[src/rtl/alu_op_sequencer_pkg.sv]
// Shared definitions for the ALU op sequencer: command opcodes, ALU operation
// codes, FSM state encoding, ALU control bundle and default widths.
package alu_seq_pkg;

  localparam int DATA_W_DEF = 64;
  localparam int ADDR_W_DEF = 5;

  // Command opcodes; 5..7 are illegal
  localparam logic [2:0] OP_ADD = 3'd0;
  localparam logic [2:0] OP_SUB = 3'd1;
  localparam logic [2:0] OP_AND = 3'd2;
  localparam logic [2:0] OP_OR  = 3'd3;
  localparam logic [2:0] OP_SLT = 3'd4;

  // ALU operation select
  localparam logic [1:0] ALU_AND = 2'b00;
  localparam logic [1:0] ALU_OR  = 2'b01;
  localparam logic [1:0] ALU_SUM = 2'b10;
  localparam logic [1:0] ALU_SLT = 2'b11;

  typedef enum logic [2:0] {
    ST_IDLE = 3'd0,
    ST_RDA  = 3'd1,
    ST_RDB  = 3'd2,
    ST_LATB = 3'd3,
    ST_EXEC = 3'd4,
    ST_WB   = 3'd5,
    ST_DONE = 3'd6
  } state_t;

  typedef struct packed {
    logic       a_invert;
    logic       b_invert;
    logic       carry_in;
    logic [1:0] operation;
  } alu_ctl_t;

  // Signed less-than from a subtraction: sign of the difference corrected by
  // overflow, so extreme operands still compare correctly.
  function automatic logic slt_less(input logic diff_msb, input logic overflow);
    return diff_msb ^ overflow;
  endfunction

endpackage

[src/rtl/alu_op_sequencer_if.sv]
// Bundle of the sequencer's command, regfile, ALU and result signals.
// master = the sequencer, slave = its environment (command source, regfile, ALU).
interface alu_op_sequencer_if
  import alu_seq_pkg::*;
#(
  parameter int DATA_W = DATA_W_DEF,
  parameter int ADDR_W = ADDR_W_DEF
);
  // command port
  logic              cmd_valid;
  logic              cmd_ready;
  logic [2:0]        cmd_op;
  logic [ADDR_W-1:0] cmd_rs;
  logic [ADDR_W-1:0] cmd_rt;
  logic [ADDR_W-1:0] cmd_rd;
  // regfile port
  logic [ADDR_W-1:0] rf_address;
  logic              rf_en_write;
  logic [DATA_W-1:0] rf_idata;
  logic [DATA_W-1:0] rf_data;
  // ALU port
  logic [DATA_W-1:0] alu_a;
  logic [DATA_W-1:0] alu_b;
  logic              alu_a_invert;
  logic              alu_b_invert;
  logic              alu_carry_in;
  logic [1:0]        alu_operation;
  logic [DATA_W-1:0] alu_result;
  logic              alu_carry_out;
  logic              alu_overflow;
  // completion / result
  logic              done;
  logic              err;
  logic [DATA_W-1:0] res_value;
  logic              res_carry;
  logic              res_overflow;

  modport master (
    input  cmd_valid, cmd_op, cmd_rs, cmd_rt, cmd_rd,
    input  rf_data, alu_result, alu_carry_out, alu_overflow,
    output cmd_ready, rf_address, rf_en_write, rf_idata,
    output alu_a, alu_b, alu_a_invert, alu_b_invert, alu_carry_in, alu_operation,
    output done, err, res_value, res_carry, res_overflow
  );

  modport slave (
    output cmd_valid, cmd_op, cmd_rs, cmd_rt, cmd_rd,
    output rf_data, alu_result, alu_carry_out, alu_overflow,
    input  cmd_ready, rf_address, rf_en_write, rf_idata,
    input  alu_a, alu_b, alu_a_invert, alu_b_invert, alu_carry_in, alu_operation,
    input  done, err, res_value, res_carry, res_overflow
  );

endinterface

[src/rtl/alu_op_sequencer_alu_ctl_decode.sv]
// Pure combinational decode of a command opcode into ALU control lines plus
// an illegal-op flag. Illegal opcodes produce all-zero controls.
module alu_ctl_decode
  import alu_seq_pkg::*;
(
  input  logic [2:0] op,
  output alu_ctl_t   ctl,
  output logic       illegal
);

  // Opcode -> {a_invert, b_invert, carry_in, operation}
  always_comb begin
    ctl     = '0;
    illegal = 1'b0;
    case (op)
      OP_ADD: ctl.operation = ALU_SUM;
      OP_SUB: begin
        ctl.b_invert  = 1'b1;
        ctl.carry_in  = 1'b1;
        ctl.operation = ALU_SUM;
      end
      OP_AND: ctl.operation = ALU_AND;
      OP_OR:  ctl.operation = ALU_OR;
      OP_SLT: begin
        ctl.b_invert  = 1'b1;
        ctl.carry_in  = 1'b1;
        ctl.operation = ALU_SLT;
      end
      default: illegal = 1'b1;
    endcase
  end

endmodule

[src/rtl/alu_op_sequencer.sv]
// Multi-cycle controller running one register-to-register ALU command:
// read rs, read rt, execute on the external ALU, write back to rd.
// Fixed seven-state walk, so a held cmd_valid yields one command every 7 cycles.
module alu_op_sequencer
  import alu_seq_pkg::*;
#(
  parameter int DATA_W   = DATA_W_DEF,
  parameter int ADDR_W   = ADDR_W_DEF,
  parameter int ZERO_REG = 1
)(
  input  logic                 clock,
  input  logic                 reset,
  alu_op_sequencer_if.master   bus
);

  state_t            state_reg;
  state_t            state_next;
  logic [2:0]        op_reg;
  logic [ADDR_W-1:0] rs_reg;
  logic [ADDR_W-1:0] rt_reg;
  logic [ADDR_W-1:0] rd_reg;
  logic [DATA_W-1:0] a_reg;
  logic [DATA_W-1:0] b_reg;
  logic [DATA_W-1:0] result_reg;
  logic              carry_reg;
  logic              ovf_reg;
  logic              done_reg;
  logic              err_reg;
  logic [DATA_W-1:0] res_value_reg;
  logic              res_carry_reg;
  logic              res_ovf_reg;

  alu_ctl_t          ctl;
  logic              illegal;
  logic              rs_is_zero;
  logic              rt_is_zero;
  logic              rd_is_zero;
  logic              write_ok;

  alu_ctl_decode u_decode (
    .op      (op_reg),
    .ctl     (ctl),
    .illegal (illegal)
  );

  assign rs_is_zero = (ZERO_REG != 0) && (rs_reg == '0);
  assign rt_is_zero = (ZERO_REG != 0) && (rt_reg == '0);
  assign rd_is_zero = (ZERO_REG != 0) && (rd_reg == '0);
  assign write_ok   = !illegal && !rd_is_zero;

  assign bus.alu_a        = a_reg;
  assign bus.alu_b        = b_reg;
  assign bus.done         = done_reg;
  assign bus.err          = err_reg;
  assign bus.res_value    = res_value_reg;
  assign bus.res_carry    = res_carry_reg;
  assign bus.res_overflow = res_ovf_reg;

  // State register; reset drops any in-flight command back to IDLE
  always_ff @(posedge clock) begin
    if (!reset) begin
      state_reg <= ST_IDLE;
    end else begin
      state_reg <= state_next;
    end
  end

  // Next state plus the state-decoded regfile, ALU-control and ready outputs
  always_comb begin
    state_next        = state_reg;
    bus.cmd_ready     = 1'b0;
    bus.rf_address    = '0;
    bus.rf_en_write   = 1'b0;
    bus.rf_idata      = '0;
    bus.alu_a_invert  = 1'b0;
    bus.alu_b_invert  = 1'b0;
    bus.alu_carry_in  = 1'b0;
    bus.alu_operation = 2'b00;
    case (state_reg)
      ST_IDLE: begin
        // ready is held low while reset is asserted so every output reads 0
        bus.cmd_ready = reset;
        if (bus.cmd_valid) state_next = ST_RDA;
      end
      ST_RDA: begin
        bus.rf_address = rs_reg;
        state_next     = ST_RDB;
      end
      ST_RDB: begin
        bus.rf_address = rt_reg;
        state_next     = ST_LATB;
      end
      ST_LATB, ST_EXEC: begin
        bus.alu_a_invert  = ctl.a_invert;
        bus.alu_b_invert  = ctl.b_invert;
        bus.alu_carry_in  = ctl.carry_in;
        bus.alu_operation = ctl.operation;
        state_next        = (state_reg == ST_LATB) ? ST_EXEC : ST_WB;
      end
      ST_WB: begin
        bus.rf_address  = rd_reg;
        bus.rf_en_write = write_ok;
        bus.rf_idata    = result_reg;
        state_next      = ST_DONE;
      end
      ST_DONE: state_next = ST_IDLE;
      default: state_next = ST_IDLE;
    endcase
  end

  // Command latch, operand capture, ALU result capture and retire pulse
  always_ff @(posedge clock) begin
    if (!reset) begin
      op_reg        <= '0;
      rs_reg        <= '0;
      rt_reg        <= '0;
      rd_reg        <= '0;
      a_reg         <= '0;
      b_reg         <= '0;
      result_reg    <= '0;
      carry_reg     <= 1'b0;
      ovf_reg       <= 1'b0;
      done_reg      <= 1'b0;
      err_reg       <= 1'b0;
      res_value_reg <= '0;
      res_carry_reg <= 1'b0;
      res_ovf_reg   <= 1'b0;
    end else begin
      done_reg <= 1'b0;
      err_reg  <= 1'b0;
      case (state_reg)
        ST_IDLE: begin
          if (bus.cmd_valid) begin
            op_reg <= bus.cmd_op;
            rs_reg <= bus.cmd_rs;
            rt_reg <= bus.cmd_rt;
            rd_reg <= bus.cmd_rd;
          end
        end
        // regfile data for rs arrives one cycle after the address
        ST_RDB:  a_reg <= rs_is_zero ? '0 : bus.rf_data;
        ST_LATB: b_reg <= rt_is_zero ? '0 : bus.rf_data;
        ST_EXEC: begin
          if (ctl.operation == ALU_SLT) begin
            result_reg <= {{(DATA_W-1){1'b0}},
                           slt_less(bus.alu_result[DATA_W-1], bus.alu_overflow)};
          end else begin
            result_reg <= bus.alu_result;
          end
          carry_reg <= bus.alu_carry_out;
          ovf_reg   <= bus.alu_overflow;
        end
        ST_WB: begin
          done_reg <= 1'b1;
          err_reg  <= illegal;
          if (!illegal) begin
            res_value_reg <= result_reg;
            res_carry_reg <= carry_reg;
            res_ovf_reg   <= ovf_reg;
          end
        end
        default: ;
      endcase
    end
  end

endmodule

[src/flat_wrapper.sv]
// flat-port wrapper written by rule: the top's interface ports become plain ports
module alu_op_sequencer_flat import alu_seq_pkg::*;
#(
  parameter int DATA_W   = DATA_W_DEF,
  parameter int ADDR_W   = ADDR_W_DEF,
  parameter int ZERO_REG = 1
)
  (clock, reset, bus_cmd_valid, bus_cmd_op, bus_cmd_rs, bus_cmd_rt, bus_cmd_rd, bus_rf_data, bus_alu_result, bus_alu_carry_out, bus_alu_overflow, bus_cmd_ready, bus_rf_address, bus_rf_en_write, bus_rf_idata, bus_alu_a, bus_alu_b, bus_alu_a_invert, bus_alu_b_invert, bus_alu_carry_in, bus_alu_operation, bus_done, bus_err, bus_res_value, bus_res_carry, bus_res_overflow);
  alu_op_sequencer_if #(.DATA_W(DATA_W), .ADDR_W(ADDR_W)) bus_i ();
  input  logic clock;
  input  logic reset;
  input wire logic [$bits(bus_i.cmd_valid)-1:0] bus_cmd_valid;
  input wire logic [$bits(bus_i.cmd_op)-1:0] bus_cmd_op;
  input wire logic [$bits(bus_i.cmd_rs)-1:0] bus_cmd_rs;
  input wire logic [$bits(bus_i.cmd_rt)-1:0] bus_cmd_rt;
  input wire logic [$bits(bus_i.cmd_rd)-1:0] bus_cmd_rd;
  input wire logic [$bits(bus_i.rf_data)-1:0] bus_rf_data;
  input wire logic [$bits(bus_i.alu_result)-1:0] bus_alu_result;
  input wire logic [$bits(bus_i.alu_carry_out)-1:0] bus_alu_carry_out;
  input wire logic [$bits(bus_i.alu_overflow)-1:0] bus_alu_overflow;
  output wire logic [$bits(bus_i.cmd_ready)-1:0] bus_cmd_ready;
  output wire logic [$bits(bus_i.rf_address)-1:0] bus_rf_address;
  output wire logic [$bits(bus_i.rf_en_write)-1:0] bus_rf_en_write;
  output wire logic [$bits(bus_i.rf_idata)-1:0] bus_rf_idata;
  output wire logic [$bits(bus_i.alu_a)-1:0] bus_alu_a;
  output wire logic [$bits(bus_i.alu_b)-1:0] bus_alu_b;
  output wire logic [$bits(bus_i.alu_a_invert)-1:0] bus_alu_a_invert;
  output wire logic [$bits(bus_i.alu_b_invert)-1:0] bus_alu_b_invert;
  output wire logic [$bits(bus_i.alu_carry_in)-1:0] bus_alu_carry_in;
  output wire logic [$bits(bus_i.alu_operation)-1:0] bus_alu_operation;
  output wire logic [$bits(bus_i.done)-1:0] bus_done;
  output wire logic [$bits(bus_i.err)-1:0] bus_err;
  output wire logic [$bits(bus_i.res_value)-1:0] bus_res_value;
  output wire logic [$bits(bus_i.res_carry)-1:0] bus_res_carry;
  output wire logic [$bits(bus_i.res_overflow)-1:0] bus_res_overflow;
  assign bus_i.cmd_valid = bus_cmd_valid;
  assign bus_i.cmd_op = bus_cmd_op;
  assign bus_i.cmd_rs = bus_cmd_rs;
  assign bus_i.cmd_rt = bus_cmd_rt;
  assign bus_i.cmd_rd = bus_cmd_rd;
  assign bus_i.rf_data = bus_rf_data;
  assign bus_i.alu_result = bus_alu_result;
  assign bus_i.alu_carry_out = bus_alu_carry_out;
  assign bus_i.alu_overflow = bus_alu_overflow;
  assign bus_cmd_ready = bus_i.cmd_ready;
  assign bus_rf_address = bus_i.rf_address;
  assign bus_rf_en_write = bus_i.rf_en_write;
  assign bus_rf_idata = bus_i.rf_idata;
  assign bus_alu_a = bus_i.alu_a;
  assign bus_alu_b = bus_i.alu_b;
  assign bus_alu_a_invert = bus_i.alu_a_invert;
  assign bus_alu_b_invert = bus_i.alu_b_invert;
  assign bus_alu_carry_in = bus_i.alu_carry_in;
  assign bus_alu_operation = bus_i.alu_operation;
  assign bus_done = bus_i.done;
  assign bus_err = bus_i.err;
  assign bus_res_value = bus_i.res_value;
  assign bus_res_carry = bus_i.res_carry;
  assign bus_res_overflow = bus_i.res_overflow;
  alu_op_sequencer #(.DATA_W(DATA_W), .ADDR_W(ADDR_W), .ZERO_REG(ZERO_REG)) u_core (.clock(clock), .reset(reset), .bus(bus_i));
endmodule
[config.mk]
export PLATFORM = asap7
export DESIGN_NAME = alu_op_sequencer_flat
export DESIGN_NICKNAME = d
export VERILOG_FILES = /design/src/rtl/alu_op_sequencer_pkg.sv /design/src/rtl/alu_op_sequencer_if.sv /design/src/rtl/alu_op_sequencer_alu_ctl_decode.sv /design/src/rtl/alu_op_sequencer.sv /design/src/flat_wrapper.sv
export SDC_FILE = /design/constraint.sdc
export NUM_CORES = 1
export LEC_CHECK = 0
export BUFFER_PORTS_ARGS = -buffer_cell BUFx3_ASAP7_75t_R
export CAP_MARGIN = 15
export CORE_MARGIN = 0.75
export CORE_UTILIZATION = 30
export CORNER = TC
export DETAILED_ROUTE_END_ITERATION = 10
export SLEW_MARGIN = 10
export SYNTH_ARGS = -nofsm -noshare
export SYNTH_HDL_FRONTEND = slang
export SYNTH_SLANG_ARGS = --single-unit
export TNS_END_PERCENT = 1
[constraint.sdc]
# times in ps, capacitances in fF
create_clock -name clock -period 330 [get_ports clock]
set_clock_uncertainty 5 [all_clocks]
set_input_delay 49.5 -clock clock [delete_from_list [all_inputs] [get_ports clock]]
set_output_delay 49.5 -clock clock [all_outputs]
set_load 1 [all_outputs]
[asap7_excerpts/config.mk]
# From asap7/config.mk (excerpt)
# A value set with ?= is a default, which the design's own settings replace.
export DONT_USE_CELLS          = *x1p*_ASAP7* *xp*_ASAP7*
export DONT_USE_CELLS          += SDF* ICG*
export IO_PLACER_H             ?= M4
export IO_PLACER_V             ?= M5
export MIN_ROUTING_LAYER       ?= M2
export MIN_CLK_ROUTING_LAYER   ?= M4
export MAX_ROUTING_LAYER       ?= M7
[asap7_excerpts/tech.lef]
# From asap7/lef/asap7_tech_1x_201209.lef (excerpt)
LAYER M2
  TYPE ROUTING ;
  DIRECTION HORIZONTAL ;
  WIDTH 0.018 ;
  PITCH 0.045 0.036 ;
END M2
LAYER M3
  TYPE ROUTING ;
  DIRECTION VERTICAL ;
  PITCH 0.036 ;
  WIDTH 0.018 ;
END M3
LAYER M4
  TYPE ROUTING ;
  DIRECTION HORIZONTAL ;
  PITCH 0.048 ;
  WIDTH 0.024 ;
END M4
LAYER M5
  TYPE ROUTING ;
  DIRECTION VERTICAL ;
  PITCH 0.048 ;
  WIDTH 0.024 ;
END M5
LAYER M6
  TYPE ROUTING ;
  DIRECTION HORIZONTAL ;
  PITCH 0.064 ;
  WIDTH 0.032 ;
END M6
LAYER M7
  TYPE ROUTING ;
  DIRECTION VERTICAL ;
  PITCH 0.064 ;
  WIDTH 0.032 ;
  TYPE ROUTING ;
  DIRECTION VERTICAL ;
END M7
# From asap7/lef/asap7sc7p5t_28_R_1x_220121a.lef (excerpt)
SITE asap7sc7p5t
  CLASS CORE ;
  SIZE 0.054 BY 0.270 ;
END asap7sc7p5t
[asap7_excerpts/setRC.tcl]
# From asap7/setRC.tcl (excerpt)
# kohm/um and fF/um, for estimates until the routed wires are extracted.
set_layer_rc -layer M2 -resistance 4.62311E-02 -capacitance 1.84542E-01
set_layer_rc -layer M3 -resistance 3.63251E-02 -capacitance 1.53955E-01
set_layer_rc -layer M4 -resistance 2.03083E-02 -capacitance 1.89434E-01
set_layer_rc -layer M5 -resistance 1.93005E-02 -capacitance 1.71593E-01
set_layer_rc -layer M6 -resistance 1.18619E-02 -capacitance 1.76146E-01
set_layer_rc -layer M7 -resistance 1.25311E-02 -capacitance 1.47030E-01
set_wire_rc -signal -resistance 3.23151E-02 -capacitance 1.73323E-01
set_wire_rc -clock -resistance 5.13971E-02 -capacitance 1.44549E-01
[asap7_excerpts/cells.lib]
/* Excerpt of the cell library that the flow read, with its values unchanged. It holds, for a
   selection of cell families, the type with the most instances after synthesis of run 1. It also
   covers part of the worst setup path after synthesis of run 1. Delay tables are given for some
   arcs of that path. Units and nominal conditions, the same in each file, are given once.
   Everything else is left out. */
/* asap7/lib/NLDM/asap7sc7p5t_INVBUF_RVT_TT_nldm_220122.lib.gz */
library (asap7sc7p5t_INVBUF_RVT_TT_nldm_211120) {
  delay_model : table_lookup;
  capacitive_load_unit (1,ff);
  leakage_power_unit : "1pW";
  time_unit : "1ps";
  voltage_unit : "1V";
  input_threshold_pct_fall : 50;
  input_threshold_pct_rise : 50;
  nom_temperature : 25;
  nom_voltage : 0.7;
  output_threshold_pct_fall : 50;
  output_threshold_pct_rise : 50;
  slew_lower_threshold_pct_fall : 10;
  slew_lower_threshold_pct_rise : 10;
  slew_upper_threshold_pct_fall : 90;
  slew_upper_threshold_pct_rise : 90;
  operating_conditions (PVT_0P7V_25C) {
    process : 1;
    temperature : 25;
    voltage : 0.7;
  }
  lu_table_template (delay_template_7x7_x1) {
    variable_1 : input_net_transition;
    variable_2 : total_output_net_capacitance;
  }
  cell (BUFx3_ASAP7_75t_R) {
    area : 0.08748;
    pin (Y) {
      direction : output;
      function : "A";
      max_capacitance : 92.16;
      timing () {
        related_pin : "A";
        timing_sense : positive_unate;
        timing_type : combinational;
        cell_rise (delay_template_7x7_x1) {
          index_1 ("5, 10, 20, 40, 80, 160, 320");
          index_2 ("1.44, 2.88, 5.76, 11.52, 23.04, 46.08, 92.16");
          values ( \
            "15.3359, 17.743, 21.9643, 29.8402, 45.2127, 75.7325, 136.685", \
            "17.108, 19.5031, 23.7218, 31.6066, 46.9681, 77.5072, 138.462", \
            "20.3993, 22.7706, 26.961, 34.7612, 50.1283, 80.6707, 141.619", \
            "25.6271, 28.069, 32.3295, 40.228, 55.5787, 85.9752, 146.954", \
            "32.6833, 35.2581, 39.5581, 47.4627, 62.842, 93.3083, 154.336", \
            "41.9449, 44.8229, 49.3642, 57.2867, 72.6131, 103.187, 164.469", \
            "53.6869, 56.99, 62.0785, 70.2437, 85.4655, 115.86, 176.886" \
          );
        }
      }
    }
    pin (A) {
      direction : input;
      capacitance : 0.62959;
    }
  }
  cell (INVx1_ASAP7_75t_R) {
    area : 0.04374;
    leakage_power () {
      value : 51.1588;
    }
    pin (Y) {
      direction : output;
      function : "!A";
      max_capacitance : 46.08;
    }
    pin (A) {
      direction : input;
      capacitance : 0.619928;
    }
  }
}
/* asap7/lib/NLDM/asap7sc7p5t_OA_RVT_TT_nldm_211120.lib.gz */
library (asap7sc7p5t_OA_RVT_TT_nldm_211120) {
  lu_table_template (delay_template_7x7_x1) {
    variable_1 : input_net_transition;
    variable_2 : total_output_net_capacitance;
  }
  cell (OA21x2_ASAP7_75t_R) {
    area : 0.10206;
    leakage_power () {
      value : 177.822;
    }
    pin (Y) {
      direction : output;
      function : "(A1 * B) + (A2 * B)";
      max_capacitance : 92.16;
      timing () {
        related_pin : "A2";
        timing_sense : positive_unate;
        timing_type : combinational;
        cell_rise (delay_template_7x7_x1) {
          index_1 ("5, 10, 20, 40, 80, 160, 320");
          index_2 ("1.44, 2.88, 5.76, 11.52, 23.04, 46.08, 92.16");
          values ( \
            "20.4887, 24.1613, 30.5242, 42.2934, 65.2524, 110.895, 202.052", \
            "21.9589, 25.6327, 31.9927, 43.7654, 66.7226, 112.372, 203.535", \
            "25.0815, 28.7889, 35.1427, 46.9353, 69.8954, 115.543, 206.698", \
            "30.4579, 34.2161, 40.6171, 52.3912, 75.3931, 120.895, 212.078", \
            "37.5219, 41.3087, 47.7612, 59.6693, 82.7728, 128.479, 219.645", \
            "46.9983, 50.9958, 57.5729, 69.4294, 92.5003, 138.457, 229.699", \
            "59.203, 63.6629, 70.8794, 82.654, 105.725, 151.373, 243.092" \
          );
        }
      }
    }
    pin (A1) {
      direction : input;
      capacitance : 0.554684;
    }
    pin (A2) {
      direction : input;
      capacitance : 0.584891;
    }
    pin (B) {
      direction : input;
      capacitance : 0.572654;
    }
  }
}
/* asap7/lib/NLDM/asap7sc7p5t_SEQ_RVT_TT_nldm_220123.lib */
library (asap7sc7p5t_SEQ_RVT_TT_nldm_220123) {
  cell (DFFHQNx1_ASAP7_75t_R) {
    area : 0.2916;
    leakage_power () {
      value : 229.737;
    }
    pin (QN) {
      direction : output;
      function : "IQN";
      max_capacitance : 46.08;
    }
    pin (CLK) {
      direction : input;
      capacitance : 0.474736;
    }
    pin (D) {
      direction : input;
      capacitance : 0.558822;
    }
    ff (IQN,IQNN) {
      clocked_on : "CLK";
      next_state : "!D";
    }
  }
}
/* asap7/lib/NLDM/asap7sc7p5t_SIMPLE_RVT_TT_nldm_211120.lib.gz */
library (asap7sc7p5t_SIMPLE_RVT_TT_nldm_211120) {
  cell (AND3x1_ASAP7_75t_R) {
    area : 0.08748;
    leakage_power () {
      value : 100.76;
    }
    pin (Y) {
      direction : output;
      function : "(A * B * C)";
      max_capacitance : 46.08;
    }
    pin (A) {
      direction : input;
      capacitance : 0.589755;
    }
    pin (B) {
      direction : input;
      capacitance : 0.553015;
    }
    pin (C) {
      direction : input;
      capacitance : 0.55229;
    }
  }
}
Yosys cells after proc, flatten, opt, wreduce, memory -nomap -nowiden --
Cells that the tools add are included.
Word-level totals: register bits after elaboration 283, bits in latches 0, memory bits (writable) 0, bits in read-only memories 0, input port bits 151, output and inout port bits 272, word-level logic and storage cells 58, memories kept 0
Operators by class: add/sub/neg operators 0, multipliers 0, divide/modulo/power cells 0, magnitude comparators 0, eq/ne operators 11, shift operators 0, multiplexer cells 17, bitwise logic cells 1, reduce and logical (&&, ||, !) cells 14
Operator list (number):
- $mux W64 | 4
- $logic_not A5 Y1 | 3
- $pmux W3 S5 | 1
- $pmux W5 S3 | 1
- $eq A3 B2 Y1 const B | 4
- $eq A3 B3 Y1 const B | 3
- $mux W1 | 7
- $eq A3 B1 Y1 const B | 2
- $logic_not A3 Y1 | 2
- $pmux W2 S3 | 1
- $reduce_and A2 Y1 | 3
- $reduce_or A2 Y1 | 3
- $reduce_or A5 Y1 | 1
- $mux W2 | 2
- $mux W3 | 1
- $eq A2 B2 Y1 const B | 1
- $ne A2 B2 Y1 const B | 1
- $logic_and A1 B1 Y1 | 1
- $logic_not A1 Y1 | 1
- $xor A1 B1 Y1 | 1

Longest topological paths before layout --
Gate-level depths: netlist of run 1.
depth after elaboration 5, depth in mapped cells 8, depth with buffers taken out 4

Cells and area by module --
A second synthesis of run 1 with hierarchy kept.
Unflattened totals: cells, all modules 1431, area, all modules 178.459 um^2
By module, submodules not included:
- alu_op_sequencer | instances 1, cells an instance 1418, area each 177.439 um^2, seq. area each 82.523 um^2
- alu_ctl_decode | instances 1, cells an instance 13, area each 1.021 um^2, seq. area each 0.000 um^2

Worst setup path before layout of run 1 --
Ideal clock, no wire load.
path type reg2out, start point register u_core.state_reg[1], end point output port bus_alu_carry_in, arrival time 221.3 ps, data required time 275.5 ps, slack 54.2 ps, cell stages (with the launch flop) 7, path buffers 2, cells stage by stage DFFHQNx1 INVx1 AND3x1 BUFx3 OA21x2 AND2x2 BUFx2
Between the ends: word-level cells in the longest chain between the ends 3, elaborated cells on any way between the ends 4, those cells by class eq/ne: 2; mux: 1; reduce/logical: 1
Ends and longest elaborated chain:
- start: declaration | line alu_op_sequencer.sv:16 | state_t state_reg;
- start signal: assignment | line alu_op_sequencer.sv:64 | state_reg <= state_next;
- $eq A3 B3 Y1 / $eq A3 B2 Y1 (equally long branches) | line alu_op_sequencer.sv:79 | case (state_reg)
- $reduce_or A2 Y1 (*) | line alu_op_sequencer.sv:79
- $mux W1 (*) | line alu_op_sequencer.sv:79
- end: declaration | line flat_wrapper.sv:29 | output wire logic [$bits(bus_i.alu_carry_in)-1:0] bus_alu_carry_in;
Mark *: on every way between the ends. The rest lies on a longest branch, timed or not.

Worst setup path after layout of run 1 --
start point register u_core.state_reg[0], end point output port bus_rf_idata[0]
Between the ends: word-level cells in the longest chain between the ends 2
Ends and longest elaborated chain:
- $eq A3 B3 Y1 | line alu_op_sequencer.sv:79
- $mux W64 | line alu_op_sequencer.sv:79
- end: declaration | line flat_wrapper.sv:24 | output wire logic [$bits(bus_i.rf_idata)-1:0] bus_rf_idata;
No other way between the ends.

Cells and area after synthesis of run 1, for the excerpt's cell types --
Cells by type:
- DFFHQNx1 | number 283, area 82.523 um^2
- INVx1 | number 269, area 11.766 um^2
- AND3x1 | number 199, area 17.409 um^2
- OA21x2 | number 134, area 13.676 um^2
- BUFx3 | number 29, area 2.537 um^2
- other types (19) | number 564, area 54.325 um^2
- total | number 1478, area 182.235 um^2

Cell delays on the worst setup path before layout of run 1 --
Ideal clock, no wire load.
Start of the path: path type reg2out, clock arrival at the launching flip-flop 0.0 ps
Arcs:
- DFFHQNx1 | pins CLK->QN, transitions rise->fall, slew at the input 0.0 ps, fanout 6, output load 3.34 fF, arc delay 59.2 ps, output arrival 59.2 ps
- INVx1 | pins A->Y, transitions fall->rise, slew at the input 37.9 ps, fanout 5, output load 3.18 fF, arc delay 28.7 ps, output arrival 87.9 ps
- AND3x1 | pins C->Y, transitions rise->rise, slew at the input 35.7 ps, fanout 5, output load 2.77 fF, arc delay 38.1 ps, output arrival 126.0 ps
- BUFx3 | pins A->Y, transitions rise->rise, slew at the input 30.2 ps, fanout 10, output load 6.25 fF, arc delay 30.4 ps, output arrival 156.4 ps
- OA21x2 | pins A2->Y, transitions rise->rise, slew at the input 22.8 ps, fanout 2, output load 1.06 fF, arc delay 24.8 ps, output arrival 181.2 ps
- AND2x2 | pins A->Y, transitions rise->rise, slew at the input 11.4 ps, fanout 2, output load 1.53 fF, arc delay 21.4 ps, output arrival 202.6 ps
- BUFx2 | pins A->Y, transitions rise->rise, slew at the input 12.2 ps, fanout 1, output load 1.00 fF, arc delay 18.7 ps, output arrival 221.3 ps
End of the path: arrival time 221.3 ps, data required time 275.5 ps, slack 54.2 ps

==> impl_metrics.sql, run 1 <==
INSERT INTO impl_metrics (metric_group, metric, value, unit) VALUES
('outcome', 'outcome', 'finished with violations', ''),
('outcome', 'failed_checks', 'setup timing', ''),
('timing', 'whs', '4.11', 'ps'),
('timing', 'final_critical_path_setup_slack', '-25.8', 'ps'),
('timing', 'timing.final.hold_violations', '0', ''),
('route', 'route.antenna.remaining_nets', '0', ''),
('cells_and_area', 'insertedDiodeCount', '0', ''),
('cts', 'cts_buffer_depth', '3', ''),
('timing', 'period_share', '108', '%'),
('floorplanning', 'die_area', '684', 'µm²'),
('grt', 'grt.total_usage', '8.19', '%'),
('min_path', 'hold_path_class', 'in -> reg', ''),
('critical_path', 'startpoint_type', 'flop', ''),
('synth', 'synthCells', '1478', ''),
('timing', 'timing.final.setup_violations', '75', ''),
('cells_and_area', 'final-seq-area', '82.6', 'µm²'),
('min_path', 'hold_path_end', 'u_core.rd_reg[4]', ''),
('min_path', 'hold_depth', '3', ''),
('floorplanning', 'io_pins', '423', ''),
('cts', 'clock_tree_from_tritoncts', 'done', ''),
('synth', 'synth.cell_area', '182', 'µm²'),
('cts', 'cts_buffers', '18', ''),
('synth', 'synth.distinct_cells', '24', ''),
('synth', 'synth_nets', '1629', ''),
('critical_path', 'crit_path_end_kind', 'output port', ''),
('synth', 'ys_seq_area_share', '45.3', '%'),
('timing', 'tightestPinTransition', '184', 'ps'),
('synth', 'largest_area_contributor_in_the_netlist', 'DFFHQNx1_ASAP7_75t_R', ''),
('timing', 'final-max-slew-violation-count', '0', ''),
('critical_path', 'r2r_end', 'u_core.bus.res_value[49]', ''),
('critical_path', 'reg2reg_from', 'u_core.state_reg[0]', ''),
('min_path', 'holdCritStartpoint', 'bus_cmd_rd[4]', ''),
('critical_path', 'r2r_depth', '7', ''),
('timing', 'period_needed', '356', 'ps'),
('cells_and_area', 'fraction_of_layout_instances_using_a_drive_strength_above_1', '48.6', '%'),
('floorplanning', 'die_w', '26.1', 'µm'),
('run', 'max_cap_viol_count', '0', ''),
('pwr', 'total_leakage_power', '278', 'nW'),
('route', 'drt_pass_1_iters', '4', ''),
('cts', 'ctsHtreeMaxLevel', '1', ''),
('cells_and_area', 'layout-area-overhead-vs-synth', '33.9', '%'),
('route', 'viasPerCell', '6.59', ''),
('pwr', 'pwr_density_cell', '9300', 'nW/µm²'),
('floorplanning', 'placeableCoreArea', '605', 'µm²'),
('place', 'detailedPlace.worstSlack', '31.6', 'ps'),
('synth', 'synthesis.yosys.warnings', '1', ''),
('place', 'gp_congestion', '0.555', ''),
('floorplanning', 'initial_core_util', '30.1', '%'),
('critical_path', 'crit_path_max_fanout', '7', ''),
('synth', 'synth-seq-cells', '283', ''),
('route', 'initialDrtViolationCount', '267', ''),
('pwr', 'share_of_total_power_consumed_by_net_switching', '25.0', '%'),
('critical_path', 'timing.critical_path.required', '276', 'ps'),
('timing', 'max_fclk', '2.81', 'GHz'),
('cells_and_area', 'finalNetCount', '2177', ''),
('grt', 'grt.overflow.total', '0', ''),
('pwr', 'share_of_total_power_in_the_clock_network', '37.6', '%'),
('pwr', 'switchingPower', '568', 'µW'),
('route', 'routed_wl', '4.86', 'mm'),
('pwr', 'combPwrFrac', '14.5', '%'),
('cts', 'cts.reportedPaths.clkPinSlew', '18', 'ps'),
('route', 'routed-via-count', '14600', ''),
('synth', 'yosys-top-cells-area', 'DFFHQNx1_ASAP7_75t_R 45%, AND3x1_ASAP7_75t_R 9.6%, OA21x2_ASAP7_75t_R 7.5%', ''),
('timing', 'worst_slew_margin_rel', '42.5', '%'),
('cts', 'clk_root_buffer_cell', 'BUFx8_ASAP7_75t_R', ''),
('grt', 'grt_pass1_vias', '13600', ''),
('route', 'drt-wirelength-per-cell', '2.19', 'µm'),
('grt', 'grt_first_pass_wirelength', '7.26', 'mm'),
('pwr', 'share_seq_of_total_power', '47.9', '%'),
('timing', 'setup_repair_after_global_routing_missed_its_margin', 'true', ''),
('synth', 'synth.avg_cell_area', '0.123', 'µm²');
==> routing by layer <==
layer	wire (µm)	share of wire (%)	global-route usage [%]
M4	645	13	4.26
M6	0	0	0
M2	1960	40	19.4
M3	2090	43	15.0
M7	0	0	0
M5	164	3.4	1.65
==> area by class of cell <==
cell class	count	area share (%)
clock buffer	26	2.95
clock inverter	5	0.221
inverter	270	4.86
multi-input combinational	799	32.2
sequential	283	33.8
tap	182	2.17
tie	1	0.0179
timing repair buffer	653	23.7
==> stage by stage <==
stage / cells / power (mW) / cell area, µm² / util, % / setup TNS [ps]
floorplan: 1478 / 1.31 / 182 / - / 0
global placement: 2002 / 1.41 / 220 / 36.4 / 0
detailed placement: 2002 / 1.41 / 220 / 36.4 / 0
CTS: 2201 / 2.28 / 241 / 39.8 / -1663
global route: 2219 / 2.32 / 244 / 40.3 / -2461
finish: 2219 / 2.27 / 244 / 40.3 / -1587
==> worst max-delay path, cell delays in order (launching register included) <==
cell,delay (ps)
DFFHQNx2_ASAP7_75t_R,79
NOR2x2_ASAP7_75t_R,27
BUFx6f_ASAP7_75t_R,24
BUFx12f_ASAP7_75t_R,18
BUFx12f_ASAP7_75t_R,17
AND3x1_ASAP7_75t_R,25
BUFx3_ASAP7_75t_R,19
==> worst max path at each step <==
stage | endpoint | startpoint | slack, ps | cells past startpoint
after floorplan | bus_alu_carry_in | u_core.state_reg[1] | 54 | 6
after global placement | u_core.bus.alu_b[14] | u_core.state_reg[0] | 39 | 6
after detailed placement | u_core.bus.alu_b[14] | u_core.state_reg[0] | 32 | 6
after CTS | bus_rf_idata[35] | u_core.state_reg[0] | -29 | 5
after global routing | bus_rf_idata[0] | u_core.state_reg[0] | -36 | 6
final | bus_rf_idata[0] | u_core.state_reg[0] | -26 | 6
==> cells in the final DEF, fill, tap and decap left out, types with 2 or more instances in the layout <==
master,n
AND2x2_ASAP7_75t_R,66
AND3x1_ASAP7_75t_R,193
AND3x2_ASAP7_75t_R,2
AND3x4_ASAP7_75t_R,4
AND4x1_ASAP7_75t_R,4
AO21x1_ASAP7_75t_R,10
AO22x1_ASAP7_75t_R,63
AO32x1_ASAP7_75t_R,4
BUFx10_ASAP7_75t_R,7
BUFx12f_ASAP7_75t_R,8
BUFx16f_ASAP7_75t_R,16
BUFx2_ASAP7_75t_R,172
BUFx24_ASAP7_75t_R,2
BUFx3_ASAP7_75t_R,446
BUFx4f_ASAP7_75t_R,4
BUFx6f_ASAP7_75t_R,20
BUFx8_ASAP7_75t_R,3
DFFHQNx1_ASAP7_75t_R,280
DFFHQNx2_ASAP7_75t_R,3
INVx1_ASAP7_75t_R,268
INVx3_ASAP7_75t_R,4
NAND2x1_ASAP7_75t_R,84
NAND2x2_ASAP7_75t_R,3
NOR2x1_ASAP7_75t_R,130
OA211x2_ASAP7_75t_R,88
OA21x2_ASAP7_75t_R,134
OAI22x1_ASAP7_75t_R,5
OR3x1_ASAP7_75t_R,3
XOR2x2_ASAP7_75t_R,2
==> repair_timing <==
item                                   in CTS  in global routing
resized for setup                          21                 21
setup buffers                               4                  6
hold buffers                              164                  6
pin swaps                                   1                  2
endpoints found under the hold margin     211                  6
setup endpoints to repair                  75                 75
cloned                                      0                  6
==> cells in the mapped netlist <==
cell type             count
AND2x2_ASAP7_75t_R       67
AND3x1_ASAP7_75t_R      199
AND4x1_ASAP7_75t_R        4
AO21x1_ASAP7_75t_R       10
AO22x1_ASAP7_75t_R       63
AO32x1_ASAP7_75t_R        4
BUFx12f_ASAP7_75t_R       2
BUFx2_ASAP7_75t_R        93
BUFx3_ASAP7_75t_R        29
BUFx6f_ASAP7_75t_R        1
DFFHQNx1_ASAP7_75t_R    283
INVx1_ASAP7_75t_R       269
INVx2_ASAP7_75t_R         1
NAND2x1_ASAP7_75t_R      87
NOR2x1_ASAP7_75t_R      130
NOR2x2_ASAP7_75t_R        1
OA211x2_ASAP7_75t_R      88
OA21x2_ASAP7_75t_R      134
OAI22x1_ASAP7_75t_R       5
OR2x2_ASAP7_75t_R         1
OR3x1_ASAP7_75t_R         3
OR4x1_ASAP7_75t_R         1
TIELOx1_ASAP7_75t_R       1
XOR2x2_ASAP7_75t_R        2
==> power groups by stage <==
| stage | Sequential [mW] | Clock (mW) | Combinational [mW] |
|---|---|---|---|
| after global routing | 1.09 | 0.892 | 0.346 |
| after floorplan | 1.12 | 0 | 0.193 |
| after CTS | 1.09 | 0.864 | 0.325 |
| after detailed placement | 1.12 | 0 | 0.285 |
| after global placement | 1.12 | 0 | 0.283 |
| final | 1.09 | 0.852 | 0.329 |
==> cells by family (layout without fill, tap and decap cells) <==
logic type	after synthesis	after routing	share of synthesized area [%]
other	1	1	0.0240
buffers and inverters	395	954	12.0
xor gates and xnor gates	2	2	0.176
DFF	283	283	45.3
and+or+nand+nor	493	493	23.7
AOI/OAI and AO/OA	304	304	18.8
Note: power is estimated with default switching activity, not from simulation.
==> run 2: changes to the inputs <==
==> constraint.sdc (replaced) <==
# times in ps, capacitances in fF
create_clock -name clock -period 400 [get_ports clock]
set_clock_uncertainty 5 [all_clocks]
set_input_delay 60 -clock clock [delete_from_list [all_inputs] [get_ports clock]]
set_output_delay 60 -clock clock [all_outputs]
set_load 1 [all_outputs]
==> run 2 against run 1 <==
  * The flow still finishes with violations (setup timing)
  * Register-to-register slack better by 43 ps
  * Sequential share of layout area up 0.95 points
  * Non-clock buffer count down 47
  * Sequential power down 18%
  * Via count down 2.1%
  * Cell count down 2.1%
==> impl_metrics.sql, run 2 (same netlist as run 1, synthesis figures left out) <==
INSERT INTO impl_metrics (metric_group, metric, value, unit) VALUES
('critical_path', 'critical_path_class', 'reg -> out', ''),
('route', 'routed-via-count', '14300', ''),
('grt', 'grt_first_pass_wirelength', '7.18', 'mm'),
('min_path', 'hold_path_class', 'in -> reg', ''),
('cts', 'clock_latency', '89', 'ps'),
('cells_and_area', 'insertedDiodeCount', '0', ''),
('grt', 'grt.overflow.total', '0', ''),
('timing', 'worst_slew_margin_rel', '35.0', '%'),
('floorplanning', 'io_pins', '423', ''),
('timing', 'whs', '13.1', 'ps'),
('place', 'placedInstanceArea', '218', 'µm²'),
('critical_path', 'r2r_end', 'u_core.result_reg[43]', ''),
('floorplanning', 'initial_core_util', '30.1', '%'),
('outcome', 'failed_checks', 'setup timing', ''),
('timing', 'period_share', '102', '%'),
('critical_path', 'critical_path_arrival', '341', 'ps'),
('cells_and_area', 'layout-area-overhead-vs-synth', '30.2', '%'),
('cells_and_area', 'instances_no_fill', '2172', ''),
('critical_path', 'crit_path_max_fanout', '69', ''),
('pwr', 'pwr_density_cell', '7860', 'nW/µm²'),
('grt', 'maximum_number_of_pins_on_one_net_before_global_route_repair', '70', ''),
('cts', 'clk_root_buffer_cell', 'BUFx8_ASAP7_75t_R', ''),
('route', 'route.antenna.remaining_nets', '0', ''),
('floorplanning', 'placeableCoreArea', '605', 'µm²'),
('critical_path', 'r2r_depth', '5', ''),
('timing', 'timing.final.hold_violations', '0', ''),
('outcome', 'outcome', 'finished with violations', ''),
('critical_path', 'crit_path_end_kind', 'output port', ''),
('cts', 'cts_buffers', '18', ''),
('timing', 'setup_repair_after_global_routing_missed_its_margin', 'true', ''),
('critical_path', 'startpoint_type', 'flop', ''),
('cells_and_area', 'layout_commonest_cell', 'BUFx3_ASAP7_75t_R', ''),
('grt', 'grt_pass1_vias', '13300', ''),
('timing', 'timing.final.setup_violations', '4', ''),
('route', 'drt-wirelength-per-cell', '2.21', 'µm'),
('pwr', 'total_leakage_power', '265', 'nW'),
('grt', 'grt.total_usage', '8.13', '%'),
('cts', 'clock_tree_from_tritoncts', 'done', ''),
('run', 'max_cap_viol_count', '0', ''),
('critical_path', 'worst_setup_path_endpoint', 'bus_rf_idata[32]', ''),
('route', 'routed_wl', '4.80', 'mm'),
('cells_and_area', 'finalNetCount', '2130', ''),
('timing', 'final-max-slew-violation-count', '0', ''),
('timing', 'final_critical_path_setup_slack', '-6.19', 'ps'),
('route', 'initialDrtViolationCount', '240', ''),
('timing', 'tightestPinTransition', '208', 'ps'),
('cells_and_area', 'post-route-cell-area', '237', 'µm²'),
('place', 'gp_congestion', '0.544', ''),
('route', 'post-route-drc-count', '0', ''),
('cts', 'ctsHtreeMaxLevel', '1', ''),
('timing', 'max_fclk', '2.46', 'GHz'),
('critical_path', 'timing.critical_path.required', '335', 'ps'),
('cells_and_area', 'fraction_of_layout_instances_using_a_drive_strength_above_1', '47.0', '%'),
('floorplanning', 'die_w', '26.1', 'µm'),
('pwr', 'vdd_ir_max', '3150', 'µV'),
('cells_and_area', 'fin_util', '39.2', '%'),
('cts', 'cts_buffer_depth', '3', ''),
('critical_path', 'reg2reg_from', 'u_core.state_reg[1]', ''),
('floorplanning', 'die_area', '684', 'µm²'),
('cts', 'cts.reportedPaths.clkPinSlew', '17', 'ps'),
('floorplanning', 'std_cell_rows', '91', ''),
('place', 'placed_cell_count', '1988', ''),
('cts', 'tritoncts_num_sinks', '283', ''),
('cells_and_area', 'layout.cells.most_common_list', '443 x BUFx3_ASAP7_75t_R, 280 x DFFHQNx1_ASAP7_75t_R, 269 x INVx1_ASAP7_75t_R', ''),
('place', 'numPortBuffers', '421', ''),
('route', 'viasPerCell', '6.58', ''),
('critical_path', 'critPathLaunch', 'u_core.state_reg[2]', ''),
('critical_path', 'rrSetupSlack', '60', 'ps'),
('floorplanning', 'die_height', '26.1', 'µm'),
('route', 'drt_pass_1_iters', '4', ''),
('place', 'detailedPlacementHpwl', '3.40', 'mm'),
('timing', 'period_needed', '406', 'ps');
## run 2: changes by cell type in the layout (fill, tap and decap cells not counted), sizes merged
cell  before  now
BUF      679  630
INV      275  277
## run 2: metal layers
metal	wire length [µm]	global-route usage (%)	share of wire [%]	vias to the layer above
M7	0	0	0	-
M6	0	0	0	0
M5	147	1.51	3.1	0
M4	645	4.27	13	190
M3	2020	14.6	42	870
M2	1990	19.5	41	7514
M1	-	-	-	5728
## run 2: how the worst min path moves through the flow
stage / start / end / slack, ps / cells past startpoint
after CTS: bus_alu_result[63] / u_core.result_reg[63] / 0.0008 / 3
final: bus_cmd_rs[2] / u_core.rs_reg[2] / 13 / 3
after global routing: bus_cmd_rt[1] / u_core.rt_reg[1] / 7 / 3
after detailed placement: u_core.bus.res_value[32] / u_core.bus.res_value[32] / 71 / 2
after floorplan: reset / u_core.bus.done / 60 / 1
after global placement: u_core.bus.res_value[22] / u_core.bus.res_value[22] / 71 / 2
## run 2: worst max-delay path, stage by stage, from the launching register on
cell	delay, ps
DFFHQNx2_ASAP7_75t_R	72
NOR2x2_ASAP7_75t_R	20
BUFx12f_ASAP7_75t_R	24
AND3x1_ASAP7_75t_R	49
BUFx3_ASAP7_75t_R	22
## run 2: what timing repair did
item,4_1_cts,5_1_grt
endpoints found under the hold margin,187,13
cloned,0,0
hold buffers,139,8
gates resized for setup,2,6
setup buffers,0,6
pin swaps,0,2
setup endpoints to repair,4,66
## run 2: area by class of cell
class	instances	area [µm²]
fill	2789	368
tie	1	0.0437
tap	182	5.31
inverter	270	11.8
sequential	283	82.6
timing repair buffer	606	51.8
multi-input combinational	799	77.9
clock buffer	24	7.14
clock inverter	7	0.700
## run 2: where the power goes
group	internal, mW	leakage, nW	total, mW	switching [mW]
sequential	0.878	62.3	0.898	0.0191
combinational	0.125	190	0.256	0.131
clock	0.391	12.1	0.712	0.321
## run 2: through the flow
stage,worst slack [ps],power [mW],setup TNS [ps]
2_1_floorplan,114,1.08,0
3_3_place_gp,72.3,1.16,0
3_5_place_dp,64.2,1.16,0
4_1_cts,2.93,1.88,0
5_1_grt,-13.0,1.92,-103
6_report,-6.19,1.87,-8.53
==> run 3: changes to the inputs <==
--- a/config.mk
+++ b/config.mk
@@ -11,6 +11,9 @@
 export CORE_UTILIZATION = 30
 export CORNER = TC
 export DETAILED_ROUTE_END_ITERATION = 10
+export GPL_TIMING_DRIVEN = 0
+export PLACE_DENSITY = 0.56
+export SKIP_CTS_REPAIR_TIMING = 1
 export SLEW_MARGIN = 10
 export SYNTH_ARGS = -nofsm -noshare
 export SYNTH_HDL_FRONTEND = slang
==> run 3 against run 2 <==
  * The flow now finishes without violations
  * Non-clock buffer count grew 86
  * Fmax grew 3.3%
  * Power grew 0.78%
  * Critical path depth grew 3
  * Clock-buffer cell count grew 6
  * Global-route usage grew 0.86 points
==> impl_metrics.sql, run 3 (same netlist as run 1, synthesis figures left out) <==
INSERT INTO impl_metrics (metric_group, metric, value, unit) VALUES
('cts', 'clk_root_buffer_cell', 'BUFx8_ASAP7_75t_R', ''),
('cts', 'clock_latency', '90', 'ps'),
('timing', 'period_needed', '393', 'ps'),
('critical_path', 'critPathLaunch', 'u_core.state_reg[1]', ''),
('cts', 'ctsHtreeMaxLevel', '1', ''),
('critical_path', 'path_buf_inv', '4', ''),
('cells_and_area', 'insertedDiodeCount', '0', ''),
('timing', 'timing.final.hold_violations', '0', ''),
('run', 'max_cap_viol_count', '0', ''),
('cells_and_area', 'post-route-cell-area', '243', 'µm²'),
('cells_and_area', 'layout-area-overhead-vs-synth', '33.6', '%'),
('critical_path', 'critical_path_arrival', '328', 'ps'),
('min_path', 'holdCritStartpoint', 'bus_rf_data[13]', ''),
('timing', 'worst_slew_margin_rel', '68.5', '%'),
('place', 'placed_cell_count', '2080', ''),
('critical_path', 'timing.critical_path.slowest_stage_cell', 'DFFHQNx1_ASAP7_75t_R', ''),
('route', 'post-route-drc-count', '0', ''),
('grt', 'maximum_number_of_pins_on_one_net_before_global_route_repair', '23', ''),
('floorplanning', 'die_w', '26.1', 'µm'),
('critical_path', 'crit_path_max_fanout', '10', ''),
('pwr', 'pwr_density_cell', '7720', 'nW/µm²'),
('cts', 'tritoncts_num_sinks', '283', ''),
('place', 'detailedPlacementHpwl', '4.17', 'mm'),
('route', 'drt-wirelength-per-cell', '2.36', 'µm'),
('route', 'routed-via-count', '14900', ''),
('cells_and_area', 'fin_util', '40.2', '%'),
('critical_path', 'cell_family_contributing_the_most_delay_on_the_critical_path', 'buffers and inverters', ''),
('grt', 'grt.overflow.total', '0', ''),
('floorplanning', 'placeableCoreArea', '605', 'µm²'),
('grt', 'grt.total_usage', '8.98', '%'),
('route', 'viasPerCell', '6.60', ''),
('route', 'initialDrtViolationCount', '228', ''),
('floorplanning', 'die_area', '684', 'µm²'),
('timing', 'timing.final.setup_violations', '0', ''),
('route', 'routed_wl', '5.33', 'mm'),
('cts', 'cts_buffers', '18', ''),
('timing', 'max_fclk', '2.54', 'GHz'),
('timing', 'whs', '3.80', 'ps'),
('critical_path', 'startpoint_type', 'flop', ''),
('place', 'detailedPlace.worstSlack', '45.8', 'ps'),
('floorplanning', 'initial_core_util', '30.1', '%'),
('critical_path', 'cp_cell_sequence', 'BUFx3 > BUFx3 > AND3x1 > OA21x2 > AND2x2 > BUFx2 > BUFx3', ''),
('cts', 'cts_buffer_depth', '3', ''),
('floorplanning', 'std_cell_rows', '91', ''),
('pwr', 'power.total', '1.88', 'mW'),
('floorplanning', 'die_height', '26.1', 'µm'),
('min_path', 'hold_path_class', 'in -> reg', ''),
('cts', 'cts.reportedPaths.clkPinSlew', '18', 'ps'),
('pwr', 'total_leakage_power', '273', 'nW'),
('cts', 'clock_tree_from_tritoncts', 'done', ''),
('grt', 'grt_first_pass_wirelength', '7.62', 'mm'),
('timing', 'period_share', '98.3', '%'),
('critical_path', 'reg2reg_from', 'u_core.state_reg[2]', ''),
('cells_and_area', 'layout_commonest_cell', 'BUFx3_ASAP7_75t_R', ''),
('critical_path', 'critical_path_class', 'reg -> out', ''),
('critical_path', 'max_stage_delay', '63', 'ps'),
('critical_path', 'critPathMostFrequentCell', 'BUFx3_ASAP7_75t_R', ''),
('floorplanning', 'io_pins', '423', ''),
('place', 'placedInstanceArea', '224', 'µm²'),
('pwr', 'vdd_ir_max', '2730', 'µV'),
('critical_path', 'crit_path_end_kind', 'output port', ''),
('timing', 'final-max-slew-violation-count', '0', ''),
('route', 'route.antenna.remaining_nets', '0', ''),
('cells_and_area', 'instances_no_fill', '2258', ''),
('cells_and_area', 'fraction_of_layout_instances_using_a_drive_strength_above_1', '49.1', '%'),
('place', 'numPortBuffers', '420', ''),
('timing', 'final_critical_path_setup_slack', '6.70', 'ps'),
('timing', 'setup_repair_after_global_routing_missed_its_margin', 'true', ''),
('place', 'gp_congestion', '0.565', ''),
('critical_path', 'timing.critical_path.required', '335', 'ps'),
('grt', 'grt_pass1_vias', '13300', ''),
('cells_and_area', 'layout.cells.most_common_list', '454 x BUFx3_ASAP7_75t_R, 283 x DFFHQNx1_ASAP7_75t_R, 268 x INVx1_ASAP7_75t_R', ''),
('outcome', 'outcome', 'completed', ''),
('route', 'drt_pass_1_iters', '4', ''),
('timing', 'tns', '0', 'ps'),
('timing', 'tightestPinTransition', '101', 'ps'),
('cells_and_area', 'finalNetCount', '2216', '');
[run 3: cell count changes in the layout (fill, tap and decap cells not counted), moves of 2 or more]
cell,before,now
AND3x2_ASAP7_75t_R,2,0
BUFx12f_ASAP7_75t_R,1,3
BUFx2_ASAP7_75t_R,147,235
BUFx3_ASAP7_75t_R,443,454
BUFx4f_ASAP7_75t_R,0,4
BUFx6f_ASAP7_75t_R,13,2
DFFHQNx1_ASAP7_75t_R,280,283
DFFHQNx2_ASAP7_75t_R,3,0
INVx3_ASAP7_75t_R,3,1
INVx6_ASAP7_75t_R,2,0
[run 3: worst register-to-register path, stage delays in order, from the launching register on]
cell and delay, ps:
DFFHQNx1_ASAP7_75t_R 62, BUFx6f_ASAP7_75t_R 25, BUFx3_ASAP7_75t_R 23, OR3x1_ASAP7_75t_R 52, BUFx2_ASAP7_75t_R 46, BUFx3_ASAP7_75t_R 34
AO22x1_ASAP7_75t_R 30, AND2x2_ASAP7_75t_R 19
[run 3: final cells by class]
cell class              instances  area (µm²)
plain buffers                 124        10.2
fillers                      2941         362
multi-input cells             799        78.0
inverters                     270        11.9
flip-flops and latches        283        82.5
tie cells                       1      0.0437
clock buffers                  30        7.67
repair buffers                568        47.6
well taps                     182        5.31
clock inverters                 1       0.102
[run 3: routing by layer]
| metal | share of wire, % | track usage (%) | up-vias | routed length (µm) |
|---|---|---|---|---|
| M7 | 0 | 0 | - | 0 |
| M6 | 0 | 0 | 0 | 0 |
| M5 | 3.7 | 2.32 | 0 | 196 |
| M4 | 12 | 4.12 | 217 | 628 |
| M3 | 44 | 17.1 | 951 | 2370 |
| M2 | 40 | 20.6 | 7837 | 2140 |
| M1 | - | - | 5900 | - |
[run 3: worst paths after layout]
check	slack [ps]	cells after the start	end
min reg2reg	68	2	u_core.bus.res_value[61]
max reg2reg	95	7	u_core.result_reg[52]
min	4	3	u_core.bus.alu_b[13]
max	7	7	bus_alu_carry_in
[run 3: report_power, final]
group	total, mW	internal [mW]	switching [mW]
clock	0.707	0.401	0.306
sequential	0.896	0.879	0.0170
combinational	0.277	0.137	0.140
